$ cat config.mk
export PLATFORM = asap7
export DESIGN_NAME = cache_set_assoc
export DESIGN_NICKNAME = d
export VERILOG_FILES = /design/src/rtl/cache_pkg.sv /design/src/rtl/cache_way_store.sv /design/src/rtl/cache_set_assoc.sv
export SDC_FILE = /design/constraint.sdc
export NUM_CORES = 2
export LEC_CHECK = 0
export ABC_CLOCK_PERIOD_IN_PS = 640
export BUFFER_PORTS_ARGS = -buffer_cell BUFx4_ASAP7_75t_R
export CAP_MARGIN = 25
export CORE_ASPECT_RATIO = 0.75
export CORE_MARGIN = 1
export CORE_UTILIZATION = 50
export CORNER = WC
export CTS_CLUSTER_DIAMETER = 30
export DETAILED_ROUTE_END_ITERATION = 10
export PLACE_DENSITY_LB_ADDON = 0.05
export SYNTH_ARGS = -nofsm -noshare
export SYNTH_HDL_FRONTEND = slang
export SYNTH_SLANG_ARGS = --single-unit
export TNS_END_PERCENT = 30
$ cat constraint.sdc
# times in ps, capacitances in fF
create_clock -name clk -period 640 [get_ports clk]
set_clock_uncertainty 10 [all_clocks]
set_input_delay 32 -clock clk [delete_from_list [all_inputs] [get_ports clk]]
set_output_delay 32 -clock clk [all_outputs]
set_load 2 [all_outputs]
$ cat src/rtl/cache_pkg.sv
// -----------------------------------------------------------------------------
// cache_pkg
// Shared types and helpers for the set-associative cache set:
//   state_e     - controller FSM states
//   off_w_f     - byte-offset width for a given line size
//   age_w_f     - LRU age / way-index width for a given associativity
//   block_align - clears the byte-offset bits of an address
// -----------------------------------------------------------------------------
package cache_pkg;

  typedef enum logic [2:0] {
    ST_IDLE,
    ST_RESP,
    ST_WB,
    ST_FILL_REQ,
    ST_FILL_WAIT
  } state_e;

  function automatic int unsigned off_w_f(input int unsigned block_bytes);
    return $clog2(block_bytes);
  endfunction

  function automatic int unsigned age_w_f(input int unsigned ways);
    return $clog2(ways);
  endfunction

  // Operates on a 64-bit container; callers truncate to their address width.
  function automatic logic [63:0] block_align(input logic [63:0] addr,
                                              input int unsigned off_w);
    logic [63:0] mask;
    mask = ~64'd0 << off_w;
    return addr & mask;
  endfunction

endpackage

$ cat src/rtl/cache_way_store.sv
// -----------------------------------------------------------------------------
// cache_way_store
// Storage for one way of a cache set: valid, dirty, tag, data block and LRU age.
// Ports:
//   clk, rst_b            clock, asynchronous active-low reset
//   lkp_tag_i / hit_o     tag compare against the lookup tag (qualified by valid)
//   rd_off_i / rd_byte_o  combinational byte read
//   wr_en_i, wr_off_i, wr_byte_i    byte write, marks the line dirty
//   inst_en_i, inst_tag_i, inst_blk_i  install a refilled line (valid, clean)
//   age_en_i, age_in_i    LRU age update
//   valid_o, dirty_o, tag_o, blk_o, age_o  current line state
// An install and a write in the same cycle apply the write on top of the
// freshly installed block, leaving the line dirty (write-allocate).
// -----------------------------------------------------------------------------
module cache_way_store
  import cache_pkg::*;
#(
  parameter int TAG_W       = 19,
  parameter int BLOCK_BYTES = 16,
  parameter int OFF_W       = 4,
  parameter int AGE_W       = 2,
  parameter int INIT_AGE    = 0
) (
  input  logic                     clk,
  input  logic                     rst_b,
  input  logic [TAG_W-1:0]         lkp_tag_i,
  output logic                     hit_o,
  input  logic [OFF_W-1:0]         rd_off_i,
  output logic [7:0]               rd_byte_o,
  input  logic                     wr_en_i,
  input  logic [OFF_W-1:0]         wr_off_i,
  input  logic [7:0]               wr_byte_i,
  input  logic                     inst_en_i,
  input  logic [TAG_W-1:0]         inst_tag_i,
  input  logic [8*BLOCK_BYTES-1:0] inst_blk_i,
  input  logic                     age_en_i,
  input  logic [AGE_W-1:0]         age_in_i,
  output logic                     valid_o,
  output logic                     dirty_o,
  output logic [TAG_W-1:0]         tag_o,
  output logic [8*BLOCK_BYTES-1:0] blk_o,
  output logic [AGE_W-1:0]         age_o
);

  logic                     valid_q, valid_d;
  logic                     dirty_q, dirty_d;
  logic [TAG_W-1:0]         tag_q, tag_d;
  logic [8*BLOCK_BYTES-1:0] blk_q, blk_d;
  logic [AGE_W-1:0]         age_q, age_d;

  always_comb begin
    valid_d = valid_q;
    dirty_d = dirty_q;
    tag_d   = tag_q;
    blk_d   = blk_q;
    age_d   = age_q;
    if (inst_en_i) begin
      valid_d = 1'b1;
      dirty_d = 1'b0;
      tag_d   = inst_tag_i;
      blk_d   = inst_blk_i;
    end
    if (wr_en_i) begin
      blk_d[{wr_off_i, 3'b000} +: 8] = wr_byte_i;
      dirty_d = 1'b1;
    end
    if (age_en_i) age_d = age_in_i;
  end

  always_ff @(posedge clk or negedge rst_b) begin
    if (!rst_b) begin
      valid_q <= 1'b0;
      dirty_q <= 1'b0;
      tag_q   <= '0;
      blk_q   <= '0;
      age_q   <= AGE_W'(INIT_AGE);
    end else begin
      valid_q <= valid_d;
      dirty_q <= dirty_d;
      tag_q   <= tag_d;
      blk_q   <= blk_d;
      age_q   <= age_d;
    end
  end

  assign hit_o     = valid_q && (tag_q == lkp_tag_i);
  assign rd_byte_o = blk_q[{rd_off_i, 3'b000} +: 8];
  assign valid_o   = valid_q;
  assign dirty_o   = dirty_q;
  assign tag_o     = tag_q;
  assign blk_o     = blk_q;
  assign age_o     = age_q;

endmodule

$ cat src/rtl/cache_set_assoc.sv
// -----------------------------------------------------------------------------
// cache_set_assoc
// One set of an N-way set-associative, write-back / write-allocate cache with
// true-LRU replacement. Services one byte read or write per request.
// Ports:
//   clk, rst_b                       clock, asynchronous active-low reset
//   req_valid_i/req_ready_o          request handshake (ready only in IDLE)
//   req_write_i, req_addr_i, req_wdata_i  request fields
//   rsp_valid_o, rsp_data_o, rsp_hit_o    one-cycle response strobe and data
//   mem_req_valid_o/mem_req_ready_i  memory request handshake
//   mem_req_write_o, mem_req_addr_o, mem_wdata_o  write-back or refill request
//   mem_rsp_valid_i, mem_rdata_i     refill data
//   hit_cnt_o, miss_cnt_o            saturating statistics (CACHE_STATS_EN only)
// Build option: define CACHE_STATS_EN to add the hit/miss counters.
// -----------------------------------------------------------------------------
module cache_set_assoc
  import cache_pkg::*;
#(
  parameter int ADDR_W      = 32,
  parameter int TAG_W       = 19,
  parameter int WAYS        = 4,
  parameter int BLOCK_BYTES = 16
) (
  input  logic                     clk,
  input  logic                     rst_b,
  input  logic                     req_valid_i,
  output logic                     req_ready_o,
  input  logic                     req_write_i,
  input  logic [ADDR_W-1:0]        req_addr_i,
  input  logic [7:0]               req_wdata_i,
  output logic                     rsp_valid_o,
  output logic [7:0]               rsp_data_o,
  output logic                     rsp_hit_o,
  output logic                     mem_req_valid_o,
  input  logic                     mem_req_ready_i,
  output logic                     mem_req_write_o,
  output logic [ADDR_W-1:0]        mem_req_addr_o,
  output logic [8*BLOCK_BYTES-1:0] mem_wdata_o,
  input  logic                     mem_rsp_valid_i,
  input  logic [8*BLOCK_BYTES-1:0] mem_rdata_i
`ifdef CACHE_STATS_EN
  ,
  output logic [15:0]              hit_cnt_o,
  output logic [15:0]              miss_cnt_o
`endif
);

  localparam int OFF_W  = off_w_f(BLOCK_BYTES);
  localparam int AGE_W  = age_w_f(WAYS);
  localparam int BLK_W  = 8 * BLOCK_BYTES;
  localparam int SET_HI = ADDR_W - TAG_W - 1;

  state_e state_q, state_d;

  logic [ADDR_W-1:0] req_addr_q;
  logic              req_write_q;
  logic [7:0]        req_wdata_q;
  logic [AGE_W-1:0]  victim_q;
  logic [7:0]        rsp_data_q;
  logic              rsp_hit_q;

  logic [WAYS-1:0]  way_valid, way_dirty, way_hit;
  logic [TAG_W-1:0] way_tag   [WAYS];
  logic [BLK_W-1:0] way_blk   [WAYS];
  logic [AGE_W-1:0] way_age   [WAYS];
  logic [7:0]       way_rbyte [WAYS];
  logic [AGE_W-1:0] age_new   [WAYS];
  logic [WAYS-1:0]  wr_en, inst_en;

  logic [TAG_W-1:0] lkp_tag;
  logic [OFF_W-1:0] lkp_off, wr_off;
  logic [7:0]       wr_byte, fill_byte;
  logic             any_hit, found;
  logic [AGE_W-1:0] hit_idx, vict, acc_way, acc_age;
  logic             accept, hit_acc, fill_done, touch;

  assign lkp_tag   = req_addr_i[ADDR_W-1 -: TAG_W];
  assign lkp_off   = req_addr_i[OFF_W-1:0];
  assign accept    = (state_q == ST_IDLE) && req_valid_i;
  assign hit_acc   = accept && any_hit;
  assign fill_done = (state_q == ST_FILL_WAIT) && mem_rsp_valid_i;
  assign touch     = hit_acc || fill_done;
  assign fill_byte = mem_rdata_i[{req_addr_q[OFF_W-1:0], 3'b000} +: 8];

  // Hit way encode; the tag store guarantees at most one way matches.
  always_comb begin
    any_hit = 1'b0;
    hit_idx = '0;
    for (int i = 0; i < WAYS; i++) begin
      if (way_hit[i]) begin
        any_hit = 1'b1;
        hit_idx = AGE_W'(i);
      end
    end
  end

  // Victim: lowest-index invalid way, otherwise the least recently used way.
  always_comb begin
    vict  = '0;
    found = 1'b0;
    for (int i = 0; i < WAYS; i++) begin
      if (!found && !way_valid[i]) begin
        vict  = AGE_W'(i);
        found = 1'b1;
      end
    end
    if (!found) begin
      for (int i = 0; i < WAYS; i++) begin
        if (way_age[i] == AGE_W'(WAYS - 1)) vict = AGE_W'(i);
      end
    end
  end

  // A hit completes in IDLE against the live request; a refill completes in
  // FILL_WAIT against the latched request and the victim way.
  assign acc_way = hit_acc ? hit_idx : victim_q;
  assign acc_age = way_age[acc_way];
  assign wr_off  = (state_q == ST_IDLE) ? lkp_off : req_addr_q[OFF_W-1:0];
  assign wr_byte = (state_q == ST_IDLE) ? req_wdata_i : req_wdata_q;

  always_comb begin
    for (int i = 0; i < WAYS; i++) begin
      wr_en[i]   = (hit_acc && req_write_i && (hit_idx == AGE_W'(i))) ||
                   (fill_done && req_write_q && (victim_q == AGE_W'(i)));
      inst_en[i] = fill_done && (victim_q == AGE_W'(i));
      // True LRU: younger ways age by one, the accessed way becomes youngest.
      if (AGE_W'(i) == acc_way)     age_new[i] = '0;
      else if (way_age[i] < acc_age) age_new[i] = way_age[i] + 1'b1;
      else                           age_new[i] = way_age[i];
    end
  end

  for (genvar g = 0; g < WAYS; g++) begin : g_way
    cache_way_store #(
      .TAG_W       (TAG_W),
      .BLOCK_BYTES (BLOCK_BYTES),
      .OFF_W       (OFF_W),
      .AGE_W       (AGE_W),
      .INIT_AGE    (g)
    ) u_way (
      .clk        (clk),
      .rst_b      (rst_b),
      .lkp_tag_i  (lkp_tag),
      .hit_o      (way_hit[g]),
      .rd_off_i   (lkp_off),
      .rd_byte_o  (way_rbyte[g]),
      .wr_en_i    (wr_en[g]),
      .wr_off_i   (wr_off),
      .wr_byte_i  (wr_byte),
      .inst_en_i  (inst_en[g]),
      .inst_tag_i (req_addr_q[ADDR_W-1 -: TAG_W]),
      .inst_blk_i (mem_rdata_i),
      .age_en_i   (touch),
      .age_in_i   (age_new[g]),
      .valid_o    (way_valid[g]),
      .dirty_o    (way_dirty[g]),
      .tag_o      (way_tag[g]),
      .blk_o      (way_blk[g]),
      .age_o      (way_age[g])
    );
  end

  always_comb begin
    state_d = state_q;
    unique case (state_q)
      ST_IDLE: begin
        if (req_valid_i) begin
          if (any_hit)                              state_d = ST_RESP;
          else if (way_valid[vict] && way_dirty[vict]) state_d = ST_WB;
          else                                      state_d = ST_FILL_REQ;
        end
      end
      ST_RESP:      state_d = ST_IDLE;
      ST_WB:        if (mem_req_ready_i) state_d = ST_FILL_REQ;
      ST_FILL_REQ:  if (mem_req_ready_i) state_d = ST_FILL_WAIT;
      ST_FILL_WAIT: if (mem_rsp_valid_i) state_d = ST_RESP;
      default:      state_d = ST_IDLE;
    endcase
  end

  // Memory request fields depend only on state and latched registers, so they
  // stay stable for as long as the memory side withholds ready.
  always_comb begin
    req_ready_o     = (state_q == ST_IDLE);
    rsp_valid_o     = (state_q == ST_RESP);
    mem_req_valid_o = 1'b0;
    mem_req_write_o = 1'b0;
    mem_req_addr_o  = '0;
    mem_wdata_o     = '0;
    if (state_q == ST_WB) begin
      mem_req_valid_o = 1'b1;
      mem_req_write_o = 1'b1;
      mem_req_addr_o  = {way_tag[victim_q], req_addr_q[SET_HI:OFF_W], {OFF_W{1'b0}}};
      mem_wdata_o     = way_blk[victim_q];
    end else if (state_q == ST_FILL_REQ) begin
      mem_req_valid_o = 1'b1;
      mem_req_addr_o  = ADDR_W'(block_align(64'(req_addr_q), OFF_W));
    end
  end

  always_ff @(posedge clk or negedge rst_b) begin
    if (!rst_b) begin
      state_q     <= ST_IDLE;
      req_addr_q  <= '0;
      req_write_q <= 1'b0;
      req_wdata_q <= '0;
      victim_q    <= '0;
      rsp_data_q  <= '0;
      rsp_hit_q   <= 1'b0;
    end else begin
      state_q <= state_d;
      if (accept) begin
        req_addr_q  <= req_addr_i;
        req_write_q <= req_write_i;
        req_wdata_q <= req_wdata_i;
        victim_q    <= vict;
      end
      if (hit_acc) begin
        rsp_data_q <= req_write_i ? req_wdata_i : way_rbyte[hit_idx];
        rsp_hit_q  <= 1'b1;
      end else if (fill_done) begin
        rsp_data_q <= req_write_q ? req_wdata_q : fill_byte;
        rsp_hit_q  <= 1'b0;
      end
    end
  end

  assign rsp_data_o = rsp_data_q;
  assign rsp_hit_o  = rsp_hit_q;

`ifdef CACHE_STATS_EN
  logic [15:0] hit_cnt_q, miss_cnt_q;

  always_ff @(posedge clk or negedge rst_b) begin
    if (!rst_b) begin
      hit_cnt_q  <= '0;
      miss_cnt_q <= '0;
    end else if (state_q == ST_RESP) begin
      if (rsp_hit_q) begin
        if (hit_cnt_q != 16'hFFFF) hit_cnt_q <= hit_cnt_q + 16'd1;
      end else begin
        if (miss_cnt_q != 16'hFFFF) miss_cnt_q <= miss_cnt_q + 16'd1;
      end
    end
  end

  assign hit_cnt_o  = hit_cnt_q;
  assign miss_cnt_o = miss_cnt_q;
`endif

endmodule

$ cat asap7_excerpts/config.mk
# Some lines of asap7/config.mk
# A value set with ?= is a default, which the design's own settings replace.
export DONT_USE_CELLS          = *x1p*_ASAP7* *xp*_ASAP7*
export DONT_USE_CELLS          += SDF* ICG*
export MIN_ROUTING_LAYER       ?= M2
export MIN_CLK_ROUTING_LAYER   ?= M4
export MAX_ROUTING_LAYER       ?= M7
$ cat asap7_excerpts/tech.lef
# Some lines of asap7/lef/asap7_tech_1x_201209.lef
LAYER M2
  TYPE ROUTING ;
  DIRECTION HORIZONTAL ;
  WIDTH 0.018 ;
  PITCH 0.045 0.036 ;
END M2
LAYER M3
  TYPE ROUTING ;
  DIRECTION VERTICAL ;
  PITCH 0.036 ;
  WIDTH 0.018 ;
END M3
LAYER M4
  TYPE ROUTING ;
  DIRECTION HORIZONTAL ;
  PITCH 0.048 ;
  WIDTH 0.024 ;
END M4
LAYER M5
  TYPE ROUTING ;
  DIRECTION VERTICAL ;
  PITCH 0.048 ;
  WIDTH 0.024 ;
END M5
LAYER M6
  TYPE ROUTING ;
  DIRECTION HORIZONTAL ;
  PITCH 0.064 ;
  WIDTH 0.032 ;
END M6
LAYER M7
  TYPE ROUTING ;
  DIRECTION VERTICAL ;
  PITCH 0.064 ;
  WIDTH 0.032 ;
  TYPE ROUTING ;
  DIRECTION VERTICAL ;
END M7
# Some lines of asap7/lef/asap7sc7p5t_28_R_1x_220121a.lef
SITE asap7sc7p5t
  CLASS CORE ;
  SIZE 0.054 BY 0.270 ;
END asap7sc7p5t
$ cat asap7_excerpts/setRC.tcl
# Some lines of asap7/setRC.tcl
# Resistance in kohm and capacitance in fF, per um of wire. Final timing uses extracted values instead.
set_layer_rc -layer M2 -resistance 4.62311E-02 -capacitance 1.84542E-01
set_layer_rc -layer M3 -resistance 3.63251E-02 -capacitance 1.53955E-01
set_layer_rc -layer M4 -resistance 2.03083E-02 -capacitance 1.89434E-01
set_layer_rc -layer M5 -resistance 1.93005E-02 -capacitance 1.71593E-01
set_layer_rc -layer M6 -resistance 1.18619E-02 -capacitance 1.76146E-01
set_layer_rc -layer M7 -resistance 1.25311E-02 -capacitance 1.47030E-01
set_wire_rc -signal -resistance 3.23151E-02 -capacitance 1.73323E-01
set_wire_rc -clock -resistance 5.13971E-02 -capacitance 1.44549E-01
$ cat asap7_excerpts/cells.lib
/* An excerpt, not the whole library; the values are those that the flow read. It holds, for a
   selection of cell families, the type with the most instances after synthesis. It also covers part
   of the worst setup path after layout. Some of that path's arcs have their delay table, with only
   the index points near the path's slews and loads. Of an arc's conditions, only those that set its
   delay on the path are kept. Further tables are examples, with their first few index points only.
   All files have the units and conditions of the first. Other cells, attributes and tables are
   omitted. */
/* asap7/lib/NLDM/asap7sc7p5t_AO_RVT_SS_nldm_211120.lib.gz */
library (asap7sc7p5t_AO_RVT_SS_nldm_211120) {
  delay_model : table_lookup;
  capacitive_load_unit (1,ff);
  leakage_power_unit : "1pW";
  time_unit : "1ps";
  voltage_unit : "1V";
  nom_temperature : 100;
  nom_voltage : 0.63;
  operating_conditions (PVT_0P63V_100C) {
    process : 1;
    temperature : 100;
    voltage : 0.63;
  }
  lu_table_template (delay_template_7x7_x1) {
    variable_1 : input_net_transition;
    variable_2 : total_output_net_capacitance;
  }
  cell (AO32x2_ASAP7_75t_R) {
    area : 0.13122;
    pin (Y) {
      direction : output;
      function : "(A1 * A2 * A3) + (B1 * B2)";
      timing () {
        related_pin : "A2";
        timing_sense : positive_unate;
        timing_type : combinational;
        when : "(A1 * A3 * B1 * !B2)";
        cell_fall (delay_template_7x7_x1) {
          index_1 ("20, 40");
          index_2 ("2.88, 5.76");
          values ( \
            "63.3118, 73.1724", \
            "68.203, 78.0648" \
          );
        }
      }
    }
    pin (A1) {
      direction : input;
      capacitance : 0.473206;
      rise_capacitance : 0.470425;
      fall_capacitance : 0.473206;
    }
    pin (A2) {
      direction : input;
      capacitance : 0.383305;
      rise_capacitance : 0.383305;
      fall_capacitance : 0.380161;
    }
    pin (A3) {
      direction : input;
      capacitance : 0.430545;
      rise_capacitance : 0.430545;
      fall_capacitance : 0.426508;
    }
    pin (B1) {
      direction : input;
      capacitance : 0.416971;
      rise_capacitance : 0.416864;
      fall_capacitance : 0.416971;
    }
    pin (B2) {
      direction : input;
      capacitance : 0.37331;
      rise_capacitance : 0.37331;
      fall_capacitance : 0.369691;
    }
  }
}
/* asap7/lib/NLDM/asap7sc7p5t_INVBUF_RVT_SS_nldm_220122.lib.gz */
library (asap7sc7p5t_INVBUF_RVT_SS_nldm_211120) {
  lu_table_template (delay_template_7x7_x1) {
    variable_1 : input_net_transition;
    variable_2 : total_output_net_capacitance;
  }
  cell (BUFx2_ASAP7_75t_R) {
    area : 0.0729;
    leakage_power () {
      value : 1885.9;
    }
    pin (Y) {
      direction : output;
      function : "A";
    }
    pin (A) {
      direction : input;
      capacitance : 0.5065;
      rise_capacitance : 0.5065;
      fall_capacitance : 0.506375;
    }
  }
  cell (BUFx3_ASAP7_75t_R) {
    area : 0.08748;
    pin (Y) {
      direction : output;
      function : "A";
      timing () {
        related_pin : "A";
        timing_sense : positive_unate;
        timing_type : combinational;
        cell_fall (delay_template_7x7_x1) {
          index_1 ("40, 80");
          index_2 ("5.76, 11.52");
          values ( \
            "46.0787, 56.0753", \
            "57.2445, 67.4644" \
          );
        }
      }
    }
    pin (A) {
      direction : input;
      capacitance : 0.587707;
      rise_capacitance : 0.587656;
      fall_capacitance : 0.587707;
    }
  }
}
/* asap7/lib/NLDM/asap7sc7p5t_OA_RVT_SS_nldm_211120.lib.gz */
library (asap7sc7p5t_OA_RVT_SS_nldm_211120) {
  lu_table_template (delay_template_7x7_x1) {
    variable_1 : input_net_transition;
    variable_2 : total_output_net_capacitance;
  }
  power_lut_template (power_template_7x7_x1) {
    variable_1 : input_transition_time;
    variable_2 : total_output_net_capacitance;
  }
  cell (OA211x2_ASAP7_75t_R) {
    area : 0.11664;
    leakage_power () {
      value : 2244.72;
    }
    pin (Y) {
      direction : output;
      function : "(A1 * B * C) + (A2 * B * C)";
      timing () {
        related_pin : "B";
        timing_sense : positive_unate;
        timing_type : combinational;
        when : "(A1 * !A2 * C)";
        cell_rise (delay_template_7x7_x1) {
          index_1 ("10, 20");
          index_2 ("1.44, 2.88");
          values ( \
            "40.259, 46.7814", \
            "42.9015, 49.4173" \
          );
        }
      }
      internal_power () {
        related_pin : "C";
        when : "(!A1 * A2 * B)";
        rise_power (power_template_7x7_x1) {
          index_1 ("5, 10");
          index_2 ("1.44, 2.88, 5.76");
          values ( \
            "0.144204, 0.147983, 0.153356", \
            "0.143526, 0.147316, 0.152739" \
          );
        }
      }
    }
    pin (A1) {
      direction : input;
      capacitance : 0.452518;
      rise_capacitance : 0.450054;
      fall_capacitance : 0.452518;
    }
    pin (A2) {
      direction : input;
      capacitance : 0.481403;
      rise_capacitance : 0.481403;
      fall_capacitance : 0.480953;
    }
    pin (B) {
      direction : input;
      capacitance : 0.364942;
      rise_capacitance : 0.364942;
      fall_capacitance : 0.359935;
    }
    pin (C) {
      direction : input;
      capacitance : 0.375156;
      rise_capacitance : 0.375156;
      fall_capacitance : 0.368269;
    }
  }
}
/* asap7/lib/NLDM/asap7sc7p5t_SEQ_RVT_SS_nldm_220123.lib */
library (asap7sc7p5t_SEQ_RVT_SS_nldm_220123) {
  lu_table_template (delay_template_7x7) {
    variable_1 : input_net_transition;
    variable_2 : total_output_net_capacitance;
  }
  power_lut_template (passive_power_template_7x1) {
    variable_1 : input_transition_time;
  }
  cell (DFFASRHQNx1_ASAP7_75t_R) {
    area : 0.37908;
    leakage_power () {
      value : 4004.39;
    }
    pin (QN) {
      direction : output;
      function : "IQN";
      timing () {
        related_pin : "CLK";
        timing_sense : non_unate;
        timing_type : rising_edge;
        cell_fall (delay_template_7x7) {
          index_1 ("20, 40");
          index_2 ("0.72, 1.44, 2.88");
          values ( \
            "85.879, 95.2297, 109.433", \
            "92.7843, 102.134, 116.347" \
          );
        }
      }
    }
    pin (CLK) {
      direction : input;
      capacitance : 0.433982;
      rise_capacitance : 0.433982;
      fall_capacitance : 0.433396;
      internal_power () {
        when : "(!D * !RESETN * !SETN * !QN)";
        rise_power (passive_power_template_7x1) {
          index_1 ("5, 10");
          values ( \
            "0.212268, 0.210696" \
          );
        }
      }
    }
    pin (D) {
      direction : input;
      capacitance : 0.527811;
      rise_capacitance : 0.527811;
      fall_capacitance : 0.521693;
    }
    pin (RESETN) {
      direction : input;
      capacitance : 0.704025;
      rise_capacitance : 0.704025;
      fall_capacitance : 0.701066;
    }
    pin (SETN) {
      direction : input;
      capacitance : 1.02641;
      rise_capacitance : 1.02641;
      fall_capacitance : 1.0259;
    }
    ff (IQN,IQNN) {
      clear : "!SETN";
      clocked_on : "CLK";
      next_state : "!D";
      preset : "!RESETN";
    }
  }
}
/* asap7/lib/NLDM/asap7sc7p5t_SIMPLE_RVT_SS_nldm_211120.lib.gz */
library (asap7sc7p5t_SIMPLE_RVT_SS_nldm_211120) {
  lu_table_template (delay_template_7x7_x1) {
    variable_1 : input_net_transition;
    variable_2 : total_output_net_capacitance;
  }
  cell (NAND2x1_ASAP7_75t_R) {
    area : 0.08748;
    leakage_power () {
      value : 1019.9;
    }
    pin (Y) {
      direction : output;
      function : "(!A) + (!B)";
    }
    pin (A) {
      direction : input;
      capacitance : 0.924899;
      rise_capacitance : 0.924899;
      fall_capacitance : 0.89242;
    }
    pin (B) {
      direction : input;
      capacitance : 0.924444;
      rise_capacitance : 0.924352;
      fall_capacitance : 0.924444;
    }
  }
  cell (OR4x1_ASAP7_75t_R) {
    area : 0.10206;
    pin (Y) {
      direction : output;
      function : "(A) + (B) + (C) + (D)";
      timing () {
        related_pin : "A";
        timing_sense : positive_unate;
        timing_type : combinational;
        cell_fall (delay_template_7x7_x1) {
          index_1 ("5, 10, 20, 40");
          index_2 ("0.72, 1.44");
          values ( \
            "50.1902, 56.5222", \
            "50.6596, 56.9817", \
            "52.3696, 58.6737", \
            "57.2389, 63.5329" \
          );
        }
      }
    }
    pin (A) {
      direction : input;
      capacitance : 0.553988;
      rise_capacitance : 0.553988;
      fall_capacitance : 0.55117;
    }
    pin (B) {
      direction : input;
      capacitance : 0.50988;
      rise_capacitance : 0.503481;
      fall_capacitance : 0.50988;
    }
    pin (C) {
      direction : input;
      capacitance : 0.505853;
      rise_capacitance : 0.497947;
      fall_capacitance : 0.505853;
    }
    pin (D) {
      direction : input;
      capacitance : 0.524946;
      rise_capacitance : 0.515291;
      fall_capacitance : 0.524946;
    }
  }
}
* Yosys cells after proc, flatten, opt, wreduce, memory -nomap -nowiden
Index checks and enable logic that the tools add are counted.
** Operators by class
- $add $sub $neg :: 5
- Bitwise operators :: 3
- Magnitude comparators :: 8
- Equality and inequality tests :: 25
- Shift-type cells :: 7
- Reduce and logical (&&, ||, !) cells :: 53
- Multiplexer cells :: 85
** Operator list (number)
- $mux 128 :: 11
- $shiftx 128x8->8 :: 5
- $bwmux 128 :: 4
- $bmux 128 s2 :: 1
- $shift 8x9->128 const A :: 1
- $shiftx 8x9->128 :: 1
- $eq 19x19->1 :: 4
- $mux 32 :: 2
- $mux 8 :: 7
- $mux 2 :: 21
- $bmux 19 s2 :: 1
- $mux 19 :: 2
- $mux 1 :: 26
- $logic_and 1x1->1 :: 25
- $reduce_bool 2->1 :: 9
- $bmux 8 s2 :: 1
- $eq 2x2->1 const B :: 8
- $mux 3 :: 4
- $pmux 3 s4 :: 1
- $ge 3x3->1 const B :: 3
- $neg 7->9 :: 1
- $not 2->3 :: 3
- $add 2x1->2 const B :: 4
- $lt 2x2->1 :: 4
- 17 further kinds :: 37
** Storage, ports and cells
- Word-level logic and storage cells :: 213
- Bits in registers :: 659
- Output and inout port bits :: 173
- Bits of input ports :: 174

* Logic depth before layout (Yosys ltp)
- Depth after elaboration :: 21
- Mapped depth :: 13

* By module
A second synthesis with hierarchy kept.
** Unflattened totals
- Cell total of the unflattened synthesis :: 6067
- Area, all modules :: 749.820 um^2
** By module, submodules not included
- cache_way_store at g_way[1].u_way ... :: cells each 1043, area each 142.053 um^2, instances 2, sequential area each 57.241 um^2
- cache_set_assoc :: cells each 1887, area each 180.238 um^2, instances 1, sequential area each 20.849 um^2
- cache_way_store at g_way[0].u_way :: cells each 1048, area each 142.782 um^2, instances 1, sequential area each 57.241 um^2
- cache_way_store at g_way[3].u_way :: cells each 1046, area each 142.694 um^2, instances 1, sequential area each 57.241 um^2

* Least setup slack after synthesis
OpenSTA, ideal clock, no wires.
- Path type :: register to register
- Start :: reg g_way[3].u_way.tag_q[7]
- End :: reg g_way[2].u_way.age_q[1]
- Path slack :: -76.1 ps
- Required time :: 592.2 ps
- Cell stages (with the launch flop) :: 12
- Arrival time :: 668.3 ps
- Clock period less this slack :: 716.1 ps
- Path buffers :: 1
- Setup time :: 37.8 ps
- Cells stage by stage :: DFFASRHQNx1 -> XNOR2x1 -> OR5x1 -> OR3x1 -> OR5x1 -> BUFx6f -> AOI21x1 -> NOR2x2 -> OA211x2 -> OR4x1 -> OA21x2 -> AOI21x1
** On the way
- Longest elaborated chain between the ends :: 12
- Elaborated cells on any way between the ends :: 16
** Ends and longest elaborated chain
- start: declaration :: RTL line cache_way_store.sv:47 : logic [TAG_W-1:0] tag_q, tag_d;
- start signal: assignment :: RTL line cache_way_store.sv:80 : tag_q <= tag_d;
- $eq 19x19->1 (*) :: RTL line cache_way_store.sv:86 : assign hit_o = valid_q && (tag_q == lkp_tag_i);
- $logic_and 1x1->1 (*) :: RTL line cache_way_store.sv:86
- $mux 1 :: RTL line cache_set_assoc.sv:90 : if (way_hit[i]) begin
- $logic_and 1x1->1 :: RTL line cache_set_assoc.sv:80 : assign hit_acc = accept && any_hit;
- $mux 2 :: RTL line cache_set_assoc.sv:116 : assign acc_way = hit_acc ? hit_idx : victim_q;
- $not 2->3 (implied by the code) :: RTL line cache_set_assoc.sv:117 : assign acc_age = way_age[acc_way];
- $bmux 2 s2 :: RTL line cache_set_assoc.sv:117
- $mux 2 (implied by the code) (2 in series) :: RTL line cache_set_assoc.sv:117
- $lt 2x2->1 :: RTL line cache_set_assoc.sv:128 : else if (way_age[i] < acc_age) age_new[i] = way_age[i] + 1'b1;
- $reduce_bool 2->1 (no line)
- $reduce_and 2->1 (no line)
- end signal: assignment :: RTL line cache_way_store.sv:76 : age_q <= AGE_W'(INIT_AGE);
- end signal: assignment :: RTL line cache_way_store.sv:82 : age_q <= age_d;
- end: declaration :: RTL line cache_way_store.sv:49 : logic [AGE_W-1:0] age_q, age_d;
Mark *: on every way between the ends. The rest lies on a longest branch, timed or not. The select of a mux whose other input is x is not followed.
A chain may end at the register's enable or synchronous reset.

* Final worst setup path
- Start :: reg g_way[3].u_way.tag_q[18]
- End :: reg g_way[2].u_way.blk_q[103]
** On the way
- Longest elaborated chain between the ends :: 8
- Elaborated cells on any way between the ends :: 10
** Ends and longest elaborated chain
- $eq 19x19->1 (*) :: RTL line cache_way_store.sv:86
- $logic_and 1x1->1 (*) :: RTL line cache_way_store.sv:86
- $mux 1 :: RTL line cache_set_assoc.sv:90
- $logic_and 1x1->1 :: RTL line cache_set_assoc.sv:80
- $logic_and 1x1->1 :: RTL line cache_set_assoc.sv:123 : wr_en[i] = (hit_acc && req_write_i && (hit_idx == AGE_W'(i))) ||
- $logic_and 1x1->1 (*) :: RTL line cache_set_assoc.sv:123
- $logic_or 1x1->1 (*) :: RTL line cache_set_assoc.sv:123
- $mux 128 (*) :: RTL line cache_way_store.sv:63 : if (wr_en_i) begin
- end signal: assignment :: RTL line cache_way_store.sv:81 : blk_q <= blk_d;
- end: declaration :: RTL line cache_way_store.sv:48 : logic [8*BLOCK_BYTES-1:0] blk_q, blk_d;
Mark *: on every way between the ends. The rest lies on a longest branch, timed or not.

* The excerpt's cells in the synthesized netlist
** Instances and area
- NAND2x1 :: number 1251, area 109.437 um^2
- OA211x2 :: number 1120, area 130.637 um^2
- DFFASRHQNx1 :: number 659, area 249.814 um^2
- BUFx2 :: number 501, area 36.523 um^2
- BUFx3 :: number 14, area 1.225 um^2
- OR4x1 :: number 11, area 1.123 um^2
- types not in the excerpt (31) :: number 2180, area 197.092 um^2
- all cells :: number 5736, area 725.851 um^2

* Slew, load and delay along the final worst setup path
Extracted parasitics: loads include the wires, and delays are computed at the effective capacitance, not at the whole load.
** Start of the path
- Path type :: register to register
- Launch clock arrival :: 123.5 ps
** Arcs
- DFFASRHQNx1 :: arc CLK->QN, edges rise->fall, wire delay to the input 0.0 ps, input transition 22.9 ps, load capacitance 2.75 fF, arc delay 109.0 ps
- AO22x1 :: arc B2->Y, edges fall->fall, wire delay to the input 0.2 ps, input transition 59.0 ps, load capacitance 0.62 fF, arc delay 50.7 ps
- OR3x1 :: arc C->Y, edges fall->fall, wire delay to the input 0.0 ps, input transition 17.0 ps, load capacitance 0.75 fF, arc delay 45.9 ps
- OR4x1 :: arc A->Y, edges fall->fall, wire delay to the input 0.1 ps, input transition 18.9 ps, load capacitance 0.77 fF, arc delay 52.6 ps
- OR5x1 :: arc E->Y, edges fall->fall, wire delay to the input 0.1 ps, input transition 22.5 ps, load capacitance 5.53 fF, arc delay 107.8 ps
- BUFx3 :: arc A->Y, edges fall->fall, wire delay to the input 2.6 ps, input transition 78.8 ps, load capacitance 6.85 fF, arc delay 57.9 ps
- AO32x2 :: arc A2->Y, edges fall->fall, wire delay to the input 1.3 ps, input transition 34.2 ps, load capacitance 3.22 fF, arc delay 67.8 ps
- BUFx6f :: arc A->Y, edges fall->fall, wire delay to the input 0.2 ps, input transition 32.8 ps, load capacitance 23.14 fF, arc delay 44.0 ps
- NAND2x1 :: arc A->Y, edges fall->rise, wire delay to the input 13.5 ps, input transition 66.5 ps, load capacitance 1.61 fF, arc delay 41.5 ps
- BUFx6f :: arc A->Y, edges rise->rise, wire delay to the input 0.1 ps, input transition 46.7 ps, load capacitance 4.22 fF, arc delay 35.8 ps
- OA211x2 :: arc B->Y, edges rise->rise, wire delay to the input 0.6 ps, input transition 17.7 ps, load capacitance 1.30 fF, arc delay 41.6 ps
- AOI21x1 :: arc B->Y, edges rise->fall, wire delay to the input 0.1 ps, input transition 23.1 ps, load capacitance 0.61 fF, arc delay 14.4 ps
** End of the path
- Arrival time :: 811.4 ps
- Required time :: 735.6 ps
- Path slack :: -75.9 ps

==> results.toml <==
[outcome]
status = "complete, but fails checks"
violations = "max-slew violations, negative setup slack"

[routing]
routed-wl-m4_um = 5370
vias = 67611
wl_m2_um = 9040
drt_iter0_markers = 2111
via_per_inst = 9.15
detail-route-antenna-nets = 0
wl_m3_um = 12400
wirelength_um = 27800
wl_per_cell_um = 3.76
drc_errors = 0
firstDrtPassIters = 6

[yosys]
synthCells = 5736
synth_top_cell_area_share_pct = 34.4
synth_area_leaders = "DFFASRHQNx1 (34%), OA211x2 (18%), NAND2x1 (15%)"
syn_area_um2 = 726
ys_async_sr_fraction_pct = 100
synth_cell_types = 37
ys_seq_area_share_pct = 34.4
ys.flop_type = "DFFASRHQNx1"
yosys.area.top_type = "DFFASRHQNx1"
syn_avg_cell_area_um2 = 0.127
synth_warnings = 1
ys_ff_latch = 659

[clocking]
htree_levels = 2
cts_made_buffers = 41
cts_tree = "built"
worstSkewPairLatency_ps = 126
root_buffer = "BUFx16f"
cts_buffer_depth = 3
cts_sinks = 659
clk_pin_slew_ps = 23

[pwr]
vdd_drop_max_uv = 6100
total_power_mw = 6.24
power_density_nw_per_um2 = 7290
cellLeakagePower_nw = 9720

[layout]
layoutNonFillerInstCount = 7391
multi_input_area_um2 = 419
seqCellArea_um2 = 250
layout-drive-gt1-share_pct = 40.6
diodes = 0
n_fill_cell = 8146
final_nets = 7235
syn2layout_area_growth_pct = 17.9
fin_util_pct = 59.6

[sta]
setup_tns_ps = -27655
worst_pin_slew_ps = 328
slew_headroom_pct = -2.59
rsz0062_at_grt = "yes"
hold_viol = 0
drv_slew = 12
finalCritPeriodShare_pct = 112
setup_slack_ps = -75.9
setup_violations = 577
fmax_mhz = 1400
fin_crit_ps = 716

[critical_path]
cp_data_arrival_time_ps = 811
worstPathRequired_ps = 736
critPathMostFrequentCell = "BUFx6f"
crit_chain = "AO22x1 -> OR3x1 -> OR4x1 -> OR5x1 -> BUFx3 -> AO32x2 -> BUFx6f -> NAND2x1 -> BUFx6f -> OA211x2 -> AOI21x1"
worstSetupPathType = "reg -> reg"
cp_slowest_cell = "DFFASRHQNx1"
crit_family = "simple AND/OR/NAND/NOR gates"
slowest_delay_ps = 109
cp_max_fo = 16
crit_path_end_kind = "flip-flop"
start_kind = "flip-flop"
cp_num_buf_inv = 3

[placed_design]
place_inst = 6966
place_congestion = 0.690
post-place-ws_ps = -66.2
dp_hpwl_um = 20200
port_buffers = 342

[die]
core_um2 = 1440
die_h_um = 35.0
initial_core_util_pct = 50.5
num_rows = 121
die-width_um = 46.0
die_area_um2 = 1610
io-pin-count = 347

[run]
max-cap-violations = 0

[min_path]
hold_path.class = "in -> async"

[global_routing]
grt_usage_pct = 19.8
grt_pass1_vias = 53964
grt_start_max_net_pins = 88
grt_overflow_total = 0
grt_pass1_wl_um = 37900
==> kinds of logic (layout without fill, tap and decap cells) <==
| group | Yosys count | after routing | synth area share [%] |
|---|---|---|---|
| flops | 659 | 659 | 34.4 |
| simple gates | 1868 | 1868 | 22.7 |
| other cells | 2 | 663 | 0.0121 |
| buf+inv | 1022 | 1713 | 8.34 |
| xor+xnor | 60 | 60 | 1.34 |
| compound gates | 2125 | 2125 | 33.2 |
==> cell usage after synthesis, drive strengths merged, types with 5 or more instances <==
master     instances
BUF              521
AOI211             9
OR5                5
OA211           1120
AO221             20
OA22               5
AND2             152
AOI22              6
OR3              212
AND4              17
OAI21             15
DFFASRHQN        659
OR2               45
AO21             201
NOR2              51
INV              501
OAI22             10
AO22               5
XNOR2             25
OR4               11
AND3             109
NAND2           1251
AOI21            497
AND5              12
XOR2              35
OA21             228
==> final timing paths <==
path,start,to,slack [ps],depth (start not counted)
max in group asynchronous,rst_b,g_way[1].u_way.age_o[0]$_DFFE_PN1P_,423,4
max reg2reg,g_way[3].u_way.tag_o[18]$_DFFE_PN0P_,g_way[2].u_way.blk_o[103]$_DFF_PN0_,-76,11
min,rst_b,g_way[1].u_way.tag_o[18]$_DFFE_PN0P_,0.8,4
min in group clk,mem_rdata_i[30],g_way[0].u_way.blk_o[30]$_DFF_PN0_,9,5
min reg2reg,g_way[1].u_way.valid_o$_DFFE_PN0P_,g_way[1].u_way.valid_o$_DFFE_PN0P_,95,2
max,g_way[3].u_way.tag_o[18]$_DFFE_PN0P_,g_way[2].u_way.blk_o[103]$_DFF_PN0_,-76,11
==> what timing repair did <==
action	CTS	global route
endpoints found under the hold margin	641	0
endpoints found under the setup margin	662	661
pin swaps	32	22
cloned	2	1
hold buffers	336	0
setup buffers	7	9
==> registers in the layout, indices dropped and copies added (netlist names) <==
name and flops:
g_way.u_way.blk_o 512, g_way.u_way.tag_o 76, req_addr_q 32, g_way.u_way.age_o 8, req_wdata_q 8, rsp_data_o 8, g_way.u_way.dirty_o 4, g_way.u_way.valid_o 4
state_q 3, victim_q 2, req_write_q 1, rsp_hit_o 1
==> where the power goes <==
group          switching [mW]  internal [mW]
clock network           0.379          0.575
logic                    1.91           1.65
registers               0.320           1.39
==> per-stage QoR <==
stage / cell area [um2] / hold slack, ps
2_1_floorplan: 756 / -20.8
3_3_place_gp: 804 / 45.5
3_5_place_dp: 804 / 46.1
4_1_cts: 854 / 0.0706
5_1_grt: 856 / 1.73
6_report: 856 / 0.812
==> layout by cell type (no fill, tap or decap), types with 123 or more instances in the layout <==
cell type	Yosys	routed
AO21x1	201	185
INVx1	501	495
BUFx4	0	340
BUFx2	501	590
AOI21x1	497	497
NAND2x1	1251	1221
AND2x2	152	123
TIEHIx1	1	659
OR3x1	212	212
OA21x2	228	228
OA211x2	1120	1120
DFFASRHQNx1	659	659
==> per-layer routing <==
layer	track usage (%)	part of all wire, %
M3	36.7	45
M2	48.2	33
M6	0.0987	0.11
M5	4.17	3.4
M7	0	0
M4	9.21	19
==> final cells by class <==
class	instances	area share [%]
clock buffers	59	2.42
clock inverters	11	0.124
inverters	501	2.58
multi-input cells	4053	49.0
flip-flops and latches	659	29.2
well taps	303	1.03
tie cells	663	3.39
repair buffers	1141	12.3
repair inverters	1	0.00681
==> tightest hold or removal path: stages <==
cell and delay, ps:
BUFx2 19, BUFx2 24, BUFx12 36, BUFx8 65
(Power assumes the default switching activity.)
